<file path="config.mk">
export PLATFORM = ihp-sg13g2
export DESIGN_NAME = pipelined_ripple_adder
export DESIGN_NICKNAME = d
export VERILOG_FILES = /design/src/rtl/pipelined_ripple_adder_pkg.sv /design/src/rtl/seg_ripple_adder.sv /design/src/rtl/pipelined_ripple_adder.sv
export SDC_FILE = /design/constraint.sdc
export NUM_CORES = 1
export LEC_CHECK = 0
export BUFFER_PORTS_ARGS = -buffer_cell sg13g2_buf_4
export CORE_UTILIZATION = 25
export DETAILED_ROUTE_END_ITERATION = 6
export PLACE_DENSITY = 0.37
export SLEW_MARGIN = 0
export SYNTH_ARGS = -nofsm -noshare
export SYNTH_HDL_FRONTEND = slang
export SYNTH_SLANG_ARGS = --single-unit
</file>
<file path="constraint.sdc">
create_clock -name clk -period 1.7 [get_ports clk]
set_clock_uncertainty 0.2 [all_clocks]
set_input_delay 0.085 -clock clk [delete_from_list [all_inputs] [get_ports clk]]
set_output_delay 0.085 -clock clk [all_outputs]
set_load 0.02 [all_outputs]
</file>
<file path="src/rtl/pipelined_ripple_adder_pkg.sv">
// Shared definitions for the pipelined ripple adder: segment arithmetic,
// configuration sanity check and the per-stage control record.
package pipelined_ripple_adder_pkg;

   localparam int DEF_WIDTH = 32;
   localparam int DEF_SEG_W = 8;

   // Number of ripple segments, which is also the number of pipeline stages.
   function automatic int seg_count(input int width, input int seg_w);
      return width / seg_w;
   endfunction

   // A legal configuration splits the word into whole segments.
   function automatic bit width_ok(input int width, input int seg_w);
      return (seg_w > 0) && (seg_w <= width) && ((width % seg_w) == 0);
   endfunction

   // Control part of a stage record. The width-dependent data fields
   // (partial sum, remaining operands) are added by the parent module.
   typedef struct packed {
      logic valid;   // stage holds a real beat
      logic carry;   // carry out of this stage's segment
      logic ovf;     // signed overflow; meaningful in the last stage only
      logic sub;     // beat is a subtraction
   } stage_ctl_t;

endpackage

</file>
<file path="src/rtl/seg_ripple_adder.sv">
// Combinational SEG_W-bit ripple adder. Also exposes the carry into the
// segment MSB so the top segment can form the signed-overflow flag.
module seg_ripple_adder #(
   parameter int SEG_W = 8
) (
   input  logic [SEG_W-1:0] a,
   input  logic [SEG_W-1:0] b,
   input  logic             cin,
   output logic [SEG_W-1:0] sum,
   output logic             cout,
   output logic             c_msb
);

   logic [SEG_W:0] c_chain;

   // Bit-by-bit ripple: each full adder's carry feeds the next bit.
   always_comb begin
      c_chain    = '0;
      sum        = '0;
      c_chain[0] = cin;
      for (int i = 0; i < SEG_W; i++) begin
         sum[i]         = a[i] ^ b[i] ^ c_chain[i];
         c_chain[i + 1] = (a[i] & b[i]) | (c_chain[i] & (a[i] ^ b[i]));
      end
   end

   assign cout  = c_chain[SEG_W];
   assign c_msb = c_chain[SEG_W - 1];

endmodule

</file>
<file path="src/rtl/pipelined_ripple_adder.sv">
// Pipelined carry-chain adder/subtractor. One register stage per SEG_W-bit
// segment, carry registered between stages, global stall on output backpressure.
module pipelined_ripple_adder
   import pipelined_ripple_adder_pkg::*;
#(
   parameter int WIDTH = DEF_WIDTH,
   parameter int SEG_W = DEF_SEG_W
) (
   input  logic             clk,
   input  logic             rst_n,
   input  logic             in_valid,
   output logic             in_ready,
   input  logic [WIDTH-1:0] a,
   input  logic [WIDTH-1:0] b,
   input  logic             cin,
   input  logic             sub,
   output logic             out_valid,
   input  logic             out_ready,
   output logic [WIDTH-1:0] sum,
   output logic             cout,
   output logic             ovf
);

   localparam int NSEG = seg_count(WIDTH, SEG_W);

   if (!width_ok(WIDTH, SEG_W)) begin : g_bad_cfg
      $error("pipelined_ripple_adder: WIDTH must be a positive multiple of SEG_W");
   end

   typedef struct packed {
      stage_ctl_t       ctl;
      logic [WIDTH-1:0] psum;    // result bits produced so far
      logic [WIDTH-1:0] rem_a;   // operand A bits not yet consumed
      logic [WIDTH-1:0] rem_b;   // operand B bits (already inverted for subtract)
   } stage_t;

   stage_t st_q [NSEG];
   stage_t st_d [NSEG];
   stage_t src  [NSEG];   // record each stage loads when the pipe advances

   logic [NSEG-1:0][SEG_W-1:0] seg_sum;
   logic [NSEG-1:0]            seg_cout;
   logic [NSEG-1:0]            seg_cmsb;
   logic                       adv;

   assign out_valid = st_q[NSEG - 1].ctl.valid;
   assign adv       = !out_valid || out_ready;
   assign in_ready  = adv;

   // Stage inputs: stage 0 takes the ports (subtract = A + ~B + 1), later stages the previous register.
   always_comb begin
      for (int k = 0; k < NSEG; k++) begin
         if (k == 0) begin
            src[k]           = '0;
            src[k].ctl.valid = in_valid && adv;
            src[k].ctl.carry = sub ? 1'b1 : cin;
            src[k].ctl.sub   = sub;
            src[k].rem_a     = a;
            src[k].rem_b     = sub ? ~b : b;
         end else begin
            src[k] = st_q[(k > 0) ? k - 1 : 0];
         end
      end
   end

   for (genvar k = 0; k < NSEG; k++) begin : g_seg
      seg_ripple_adder #(
         .SEG_W (SEG_W)
      ) u_seg (
         .a     (src[k].rem_a[k*SEG_W +: SEG_W]),
         .b     (src[k].rem_b[k*SEG_W +: SEG_W]),
         .cin   (src[k].ctl.carry),
         .sum   (seg_sum[k]),
         .cout  (seg_cout[k]),
         .c_msb (seg_cmsb[k])
      );
   end

   // Next stage contents: fold in this segment's result when advancing, otherwise hold.
   always_comb begin
      for (int k = 0; k < NSEG; k++) begin
         st_d[k] = st_q[k];
         if (adv) begin
            st_d[k]                         = src[k];
            st_d[k].ctl.carry               = seg_cout[k];
            st_d[k].ctl.ovf                 = seg_cout[k] ^ seg_cmsb[k];
            st_d[k].psum[k*SEG_W +: SEG_W]  = seg_sum[k];
            st_d[k].rem_a[k*SEG_W +: SEG_W] = '0;
            st_d[k].rem_b[k*SEG_W +: SEG_W] = '0;
         end
      end
   end

   // Stage registers; reset clears every stage so no in-flight beat survives.
   always_ff @(posedge clk) begin
      if (!rst_n) begin
         for (int k = 0; k < NSEG; k++) begin
            st_q[k] <= '0;
         end
      end else begin
         for (int k = 0; k < NSEG; k++) begin
            st_q[k] <= st_d[k];
         end
      end
   end

   assign sum  = st_q[NSEG - 1].psum;
   assign cout = st_q[NSEG - 1].ctl.carry;
   assign ovf  = st_q[NSEG - 1].ctl.ovf;

   // Operand leftovers and the sub flag are spent by the time a beat reaches the last stage.
   logic unused_tail;
   assign unused_tail = ^{st_q[NSEG - 1].rem_a, st_q[NSEG - 1].rem_b, st_q[NSEG - 1].ctl.sub};

endmodule

</file>
After elaboration in Yosys (flattened, before gate mapping):

Memories as Yosys holds them, arrays and structs flattened.
Index checks and enable logic that the tools add are counted.
W data, S select, Z words.

* register bits: 0
* memory bits (writable): 400
* input bits: 70
* output and inout port bits: 36
* memories: 1

Memory list
* st_q: depth 4, bits a word 100, rd ports 4, clocked after memory_dff 0, wr ports 4, RTL line pipelined_ripple_adder.sv:37 `stage_t st_q [NSEG];`

* multiplexer cells: 12
* bitwise logic cells: 169
* reduce and logical (&&, ||, !) cells: 3

Operator list (number)
* $mux W100: 8
* $xor A1 B1 Y1: 68
* $and A1 B1 Y1: 64
* $or A1 B1 Y1: 36
* $mux W32: 1
* $not A32 Y32: 1
* $mux W1: 3
* $logic_and A1 B1 Y1: 1
* $logic_not A1 Y1: 1
* $logic_or A1 B1 Y1: 1

Longest topological paths before layout:

Gate-level depths: netlist (run 1).

* depth in word-level cells: 22
* gate-level depth with buffers: 9

Hierarchy:

From an unflattened synthesis (run 1), not the netlist that was laid out.

* cells, all modules: 860
* area total of the unflattened synthesis: 17303.6 sq um

By module, submodules not included
* pipelined_ripple_adder: instances 1, cells an instance 640, area an instance 14945.2 sq um
* seg_ripple_adder: instances 4, cells an instance 55, area an instance 589.6 sq um

Worst setup path after synthesis (run 1):

No wires, ideal clock.

* path kind: register to register
* start point: memory st_q[1][17] (netlist name)
* end point: memory st_q[2][87] (netlist name)
* data arrival time: 1079 ps
* path slack: 301 ps
* cell stages (with the launch flop): 9
* path buffers: 1
* period minus slack after synthesis: 1399 ps
* cells stage by stage: dfrbpq_1 -> or2_1 -> nand3_1 -> a22oi_1 -> buf_2 -> nor4_2 -> nor4_2 -> a21o_1 -> and4_1

RTL lines (RTL line)
* start: declaration: pipelined_ripple_adder.sv:37

==> flow_summary.ini, run 1 <==
[outcome]
status = finished with violations
violations = max-fanout violations

[power]
peakVddDrop_uv = 11100
leakage_uw = 3.04
powerDensity_nw_per_um2 = 485

[logic_synthesis]
ys.warnings.count = 1
syn_area_per_cell_sq_um = 15.7
synth_common_cells = nand2_1, dfrbpq_1, a21oi_1
seq_area_frac_synth_pct = 50.6
yosysTopAreaCellShare_pct = 50.6
syn_area_sq_um = 17900
synth.area.top_cells = dfrbpq_1, nand2_1, a21oi_1, xnor2_1, nor2_1
yosysTopAreaCell = dfrbpq_1
ys_seq_elements = 185
ys.flop_type = dfrbpq_1
syn_inst = 1137
synth_cell_types = 40
yosysMostFrequentCell = nand2_1

[finish]
area.growth.synth_to_final_pct = 31.9
drive_gt1_share_pct = 12.1
fill_cells = 4741
reg.largest.list = st_q (185)
multi_input_comb_area_sq_um = 7740
nNetsFinal = 1665
largest_reg_flops = 185
largest-register = st_q
antenna_cells = 0
area.sequential_sq_um = 9060

[timing]
slew_headroom_pct = 89.2
setup_violations = 0
layout_setup_ws_ns = 0.145
drv_slew = 0
finalHoldViolCount = 0
rsz0062_at_grt = no
fin_setup_tns_ns = 0
drv_fanout = 1
finalCriticalPeriod_ns = 1.55
final.period_utilization_pct = 91.5
tightestPinTransition_ns = 0.270
fmax_ghz = 0.643

[cts]
ctsHtreeMaxLevel = 5
cts_tree = built
cts_buffers = 49
clk_pin_slew_ns = 0.03
clock_sinks = 185
cts_root_buf = buf_8
clockBufferDepth = 3
clk_latency_ns = 0.38

[floorplanning]
rows = 70
core_sq_um = 70600
die_w_um = 303
die_h_um = 303
io_pins = 106
taps = 0
dieArea_sq_um = 91500
initial_utilization_pct = 25.3

[grt]
grt_first_pass_wirelength_um = 59300
overflow = 0
antenna_found_initial = 0
grt_pass1_vias = 9095
grt_max_degree = 17
grtUsageTotal_pct = 5.44

[place]
dp_hpwl_um = 29000
port_buffers = 105
dpl_worst_slack_ns = 0.0937
place.gp.congestion = 0.480

[drt]
finalWirelength_um = 37300
drc = 0
wire_per_inst_um = 23.3
drtIter0Drc = 213
vias = 8265
drtPass1Iterations = 4
drtAntennaViolNets = 0
vias_per_cell = 5.17

[worst_setup_path]
worstPathRequired_ns = 1.75
endpoint_kind = register
start_kind = input port
critical_path_arrival_ns = 1.60
crit_type = input port to register
worst-path-max-fanout = 8

[flow_run]
drv_cap = 0

[min_path]
min_path_type = input port to register
-- path summary, 6_finish.rpt --
check               from     endpoint  slack, ns  cells after the start
min reg2reg  st_q[1][58]  st_q[1][58]       0.09                      2
max reg2reg  st_q[1][17]  st_q[2][87]       0.15                      7
max                 a[1]  st_q[0][65]       0.15                      8
min                 b[2]  st_q[0][70]       0.03                      7
-- cell families (layout without fill, tap and decap cells) --
| group | after synthesis | count (layout) | synth area share (%) |
|---|---|---|---|
| multiplexers | 3 | 3 | 0.304 |
| XOR/XNOR | 84 | 84 | 6.81 |
| AO/OA/AOI/OAI | 227 | 227 | 12.1 |
| AND/OR/NAND/NOR | 527 | 527 | 24.0 |
| buffers and inverters | 110 | 389 | 6.08 |
| flip-flops | 185 | 185 | 50.6 |
| other | 1 | 185 | 0.0406 |
-- cells in the final DEF, fill, tap and decap left out, types with 7 or more instances in the layout --
cell / netlist / final
xor2_1: 38 / 38
nor2_1: 89 / 89
buf_8: 9 / 39
o21ai_1: 40 / 40
dfrbpq_1: 185 / 185
and2_1: 12 / 12
buf_16: 4 / 16
nand4_1: 8 / 8
nand2_1: 289 / 289
a21o_1: 8 / 8
xnor2_1: 46 / 46
a21oi_1: 159 / 159
nand2b_1: 11 / 11
buf_4: 1 / 108
buf_1: 64 / 117
nor3_1: 48 / 48
inv_1: 20 / 26
buf_2: 11 / 11
nor4_1: 7 / 7
a22oi_1: 8 / 8
a221oi_1: 9 / 9
nand3_1: 21 / 21
tiehi: 1 / 185
dlygate4sd3_1: 0 / 70
-- layout make-up --
cell class | count | area share (%)
clock buffers | 49 | 6.37
tie cells | 185 | 5.69
inverters | 21 | 0.515
flip-flops and latches | 185 | 38.4
repair buffers | 312 | 16.1
clock inverters | 7 | 0.161
multi-input cells | 841 | 32.8
-- power by group --
group	internal, uW	switching [uW]
Combinational	473	445
Clock	2810	1400
Sequential	6210	118
Total	9490	1960
-- layer usage --
layer	share of wire, %	wire (um)	track usage (%)	vias to the layer above
Metal3	45	16800	9.10	35
Metal4	1.1	415	0	0
Metal5	0	0	0	-
Metal2	54	20000	13.0	3567
Metal1	-	-	-	4663
-- critical path: stages --
cell,delay [ns]
dlygate4sd3_1,0.35
buf_4,0.11
xor2_1,0.10
dlygate4sd3_1,0.38
xnor2_1,0.08
dlygate4sd3_1,0.38
nand2_1,0.05
a21oi_1,0.07
-- stage by stage --
step	cell area (sq um)	power (uW)	util, %	hold WS, ns	std cells
floorplan	19200	6890	-	-0.00460	1321
global placement	20900	7200	29.6	0.0622	1468
detailed placement	20900	7200	29.6	0.0617	1469
CTS	23600	11600	33.4	0.00286	1595
global route	23600	11900	33.4	0.0105	1600
finish	23600	11500	33.4	0.0323	1600
-- what timing repair did --
action	in CTS	in global routing
hold endpoints to repair	75	0
hold buffers	70	0
setup buffers	0	5
endpoints found under the setup margin	1	1
gates resized for setup	3	0
No activity file was read; power rests on OpenSTA's default activity.
==> run 2: changes to the inputs <==
==> constraint.sdc (replaced) <==
create_clock -name clk -period 1.7 [get_ports clk]
set_clock_uncertainty 0.2 [all_clocks]
set_input_delay 0.17 -clock clk [delete_from_list [all_inputs] [get_ports clk]]
set_output_delay 0.17 -clock clk [all_outputs]
set_load 0.02 [all_outputs]
==> flow_summary.ini, run 2 (synthesis results as in run 1) <==
[outcome]
status = finished with violations
violations = max-fanout violations

[place]
place.gp.congestion = 0.486
placed_area_sq_um = 20900
dp_hpwl_um = 29000
port_buffers = 105

[timing]
fmax_ghz = 0.646
setup_violations = 0
tightestPinTransition_ns = 0.272
drv_fanout = 1
finalCriticalPeriod_ns = 1.55
slew_headroom_pct = 89.1
final.period_utilization_pct = 91.0
drv_slew = 0
finalHoldViolCount = 0
fin_setup_tns_ns = 0
rsz0062_at_grt = no

[cts]
clock_sinks = 185
clk_latency_ns = 0.38
ctsHtreeMaxLevel = 5
clk_pin_slew_ns = 0.03
cts_buffers = 49
clockBufferDepth = 3
cts_tree = built
cts_root_buf = buf_8

[flow_run]
drv_cap = 0

[finish]
nNetsFinal = 1648
final_cell_mix = nand2_1, dfrbpq_1, tiehi
largest-register = st_q
reg.largest.list = st_q (185)
fin_area_sq_um = 23400
drive_gt1_share_pct = 12.8
final_common_cell = nand2_1
fill_cells = 4716
antenna_cells = 0
largest_reg_flops = 185
area.growth.synth_to_final_pct = 31.0

[grt]
overflow = 0
grt_max_degree = 17
grt_first_pass_wirelength_um = 59300
antenna_found_initial = 0
grtUsageTotal_pct = 5.43
grt_pass1_vias = 9069

[drt]
drtPass1Iterations = 4
wire_per_inst_um = 23.4
vias = 8160
drtIter0Drc = 251
drtAntennaViolNets = 0
vias_per_cell = 5.15
finalWirelength_um = 37100
drc = 0

[floorplanning]
rows = 70
io_pins = 106
dieArea_sq_um = 91500
die_h_um = 303
core_sq_um = 70600
die_w_um = 303
initial_utilization_pct = 25.3
taps = 0

[min_path]
min_path_type = input port to register
hold_depth = 5

[worst_setup_path]
rr_worst_depth = 7
crit_type = register to output port
crit_top_cell = buf_8
path_cells = nor2b_2 > inv_2 > buf_8 > buf_8 > buf_2 > buf_4
worstPathRequired_ns = 1.33
crit_slowest_cell = dfrbpq_1
endpoint_kind = output port
worst-path-max-fanout = 8
start_kind = register
critical_path_arrival_ns = 1.18
worst_path_largest_cell_delay_ns = 0.22

[power]
powerDensity_nw_per_um2 = 488
peakVddDrop_uv = 20900
leakage_uw = 3.06
## run 2: cell types whose count changed in the layout (fill, tap and decap cells not counted)
cell and change:
inv_2 +1, buf_2 +5, inv_4 -1, buf_4 +1, dlygate4sd3_1 -9, buf_8 +2, buf_1 -16
## run 2: through the flow
step / worst slack, ns / total power [uW] / hold WS, ns / instances / utilization, %
final: 0.153 / 11400 / 0.0392 / 1583 / 33.2
after global placement: 0.157 / 7200 / 0.0829 / 1464 / 29.6
after global routing: 0.0122 / 11900 / 0.0436 / 1583 / 33.2
after detailed placement: 0.128 / 7200 / 0.0862 / 1464 / 29.6
after CTS: 0.0191 / 11600 / 0.00771 / 1582 / 33.2
after floorplan: 0.301 / 6890 / 0.0665 / 1321 / -
## run 2: final timing paths
path                  to  slack, ns         from
min          st_q[0][71]       0.04         a[6]
max             in_ready       0.15  st_q[3][99]
max reg2reg  st_q[3][94]       0.18  st_q[2][98]
min reg2reg  st_q[1][66]       0.09  st_q[1][66]
## run 2: report_power, final
group | total, uW | switching [uW] | internal, uW
clock network | 4220 | 1410 | 2810
logic | 893 | 440 | 453
registers | 6330 | 119 | 6210
total | 11400 | 1970 | 9470
## run 2: critical path: cells and delay by family, from the launching register on
family	cells	cell delay, ns
buf+inv	5	0.43
flops	1	0.22
simple gates	1	0.14
## run 2: layout make-up
cell class	count	area, sq um	share of cell area (%)
multi-input combinational	841	7740	33.0
clock buffer	49	1500	6.41
clock inverter	7	38.1	0.162
tie	185	1340	5.73
inverter	21	118	0.503
timing repair buffer	295	3650	15.5
sequential	185	9060	38.6
## run 2: per-layer routing
| layer | vias up | GRT usage, % | wire length (um) | part of all wire [%] |
|---|---|---|---|---|
| Metal1 | 4630 | - | - | - |
| Metal2 | 3501 | 12.9 | 20100 | 54 |
| Metal3 | 29 | 9.12 | 16700 | 45 |
| Metal4 | 0 | 0 | 246 | 0.66 |
| Metal5 | - | 0 | 0 | 0 |
## run 2: what timing repair did
action	4_1_cts	5_1_grt
gates resized for setup	1	2
setup buffers	1	1
hold endpoints to repair	62	2
pin swaps	0	1
hold buffers	61	1
setup endpoints to repair	1	4
==> run 3: changes to the inputs <==
--- a/config.mk
+++ b/config.mk
@@ -9,7 +9,9 @@
 export CORE_UTILIZATION = 25
 export DETAILED_ROUTE_END_ITERATION = 6
 export PLACE_DENSITY = 0.37
+export RECOVER_POWER = 25
 export SLEW_MARGIN = 0
 export SYNTH_ARGS = -nofsm -noshare
 export SYNTH_HDL_FRONTEND = slang
 export SYNTH_SLANG_ARGS = --single-unit
+export TNS_END_PERCENT = 100
==> flow_summary.ini, run 3 (synthesis results as in run 1) <==
[timing]
final.period_utilization_pct = 91.2
finalCriticalPeriod_ns = 1.55
fmax_ghz = 0.645
slew_headroom_pct = 89.4
setup_violations = 0
drv_slew = 0
drv_fanout = 1
rsz0062_at_grt = no
tightestPinTransition_ns = 0.266
fin_setup_tns_ns = 0
hold_slack_ns = 0.0381
finalHoldViolCount = 0

[grt]
antenna_found_initial = 0
overflow = 0
grt_first_pass_wirelength_um = 59300
grtUsagemetal3_pct = 9.12
metal4_usage_pct = 0
busiest_layer = Metal2
grt_max_degree = 17
grt_pass1_vias = 9069
metal2_usage_pct = 12.9
grtUsageTotal_pct = 5.43

[cts]
clockBufferDepth = 3
clk_pin_slew_ns = 0.03
cts_tree = built
cts_root_buf = buf_8
clk_latency_ns = 0.38
clock_sinks = 185
ctsHtreeMaxLevel = 5
cts_buffers = 49

[floorplanning]
die_h_um = 303
dieArea_sq_um = 91500
rows = 70
taps = 0
initial_utilization_pct = 25.3
die_w_um = 303
io_pins = 106
core_sq_um = 70600

[worst_setup_path]
worst-path-max-fanout = 8
endpoint_kind = output port
start_kind = register
crit_type = register to output port
critical_path_arrival_ns = 1.18
worstPathRequired_ns = 1.33

[finish]
fill_cells = 4745
antenna_cells = 0
final_cell_mix = nand2_1, dfrbpq_1, tiehi
nNetsFinal = 1648
area.growth.synth_to_final_pct = 29.5
reg.largest.list = st_q (185)
final_common_cell = nand2_1
final_cells = 1583
largest_reg_flops = 185
drive_gt1_share_pct = 10.4
largest-register = st_q

[power]
intPower_uw = 9450
powerDensity_nw_per_um2 = 493
power.switching_uw = 1970
switching_share_pct = 17.2
total_power_uw = 11400
p_seq_share_pct = 55.4
leakage_uw = 3.07
power_frac_comb_pct = 7.6
peakVddDrop_uv = 20900
clockPowerShare_pct = 37.0

[drt]
drtIter0Drc = 244
wl_metal2_um = 20100
drtAntennaViolNets = 0
vias = 8152
wl_metal4_um = 254
vias_per_cell = 5.15
wl_metal3_um = 16700
wire_per_inst_um = 23.4
drtPass1Iterations = 4
drc = 0
finalWirelength_um = 37100

[place]
post-place-cells = 1464
place.gp.congestion = 0.486
port_buffers = 105
dp_hpwl_um = 29000

[flow_run]
drv_cap = 0

[min_path]
min_path_type = input port to register

[outcome]
violations = max-fanout violations
status = finished with violations
-- run 3: worst paths after layout --
path | start | slack (ns) | end | cells past startpoint
min reg2reg | st_q[3][66] | 0.09 | st_q[3][66] | 2
max | st_q[3][99] | 0.15 | in_ready | 6
max reg2reg | st_q[3][99] | 0.18 | st_q[0][14] | 8
min | a[6] | 0.04 | st_q[0][71] | 5
-- run 3: through the flow --
stage          util [%]  worst slack, ns  area [sq um]
6_report           32.8            0.149         23200
5_1_grt            32.8           0.0266         23200
4_1_cts            33.2           0.0191         23400
3_5_place_dp       29.6            0.128         20900
3_3_place_gp       29.6            0.157         20900
2_1_floorplan         -            0.301         19200
-- run 3: worst max-delay path: stages (launching register included) --
cell and delay [ns]:
dfrbpq_1 0.22, nor2b_2 0.14, inv_2 0.04, buf_8 0.09
buf_8 0.09, buf_2 0.11, buf_4 0.10
-- run 3: power by group through the flow --
| stage | logic (uW) | registers, uW | clock network (uW) |
|---|---|---|---|
| floorplan | 546 | 6340 | 0 |
| global route | 997 | 6350 | 4540 |
| CTS | 915 | 6330 | 4330 |
| finish | 873 | 6320 | 4220 |
| global placement | 813 | 6380 | 0 |
| detailed placement | 814 | 6380 | 0 |
-- run 3: per-layer routing --
layer   share of wire, %  vias up
Metal5                 0        -
Metal4              0.69        0
Metal3                45       32
Metal2                54     3491
Metal1                 -     4629
-- run 3: cell type report --
cell class                      instances  area, sq um  share of cell area (%)
Timing Repair Buffer                  295         3370                    14.5
Tie cell                              185         1340                    5.79
Sequential cell                       185         9060                    39.1
Clock inverter                          7         38.1                   0.164
Clock buffer                           49         1500                    6.49
Multi-Input combinational cell        841         7740                    33.4
Inverter                               21          118                   0.509
-- run 3: what timing repair did --
action                                  4_1_cts  5_1_grt
gates resized for setup                       1        2
hold buffers                                 61        1
hold endpoints to repair                     62        2
setup buffers                                 1        1
pin swaps                                     0        1
endpoints found under the setup margin        1        4
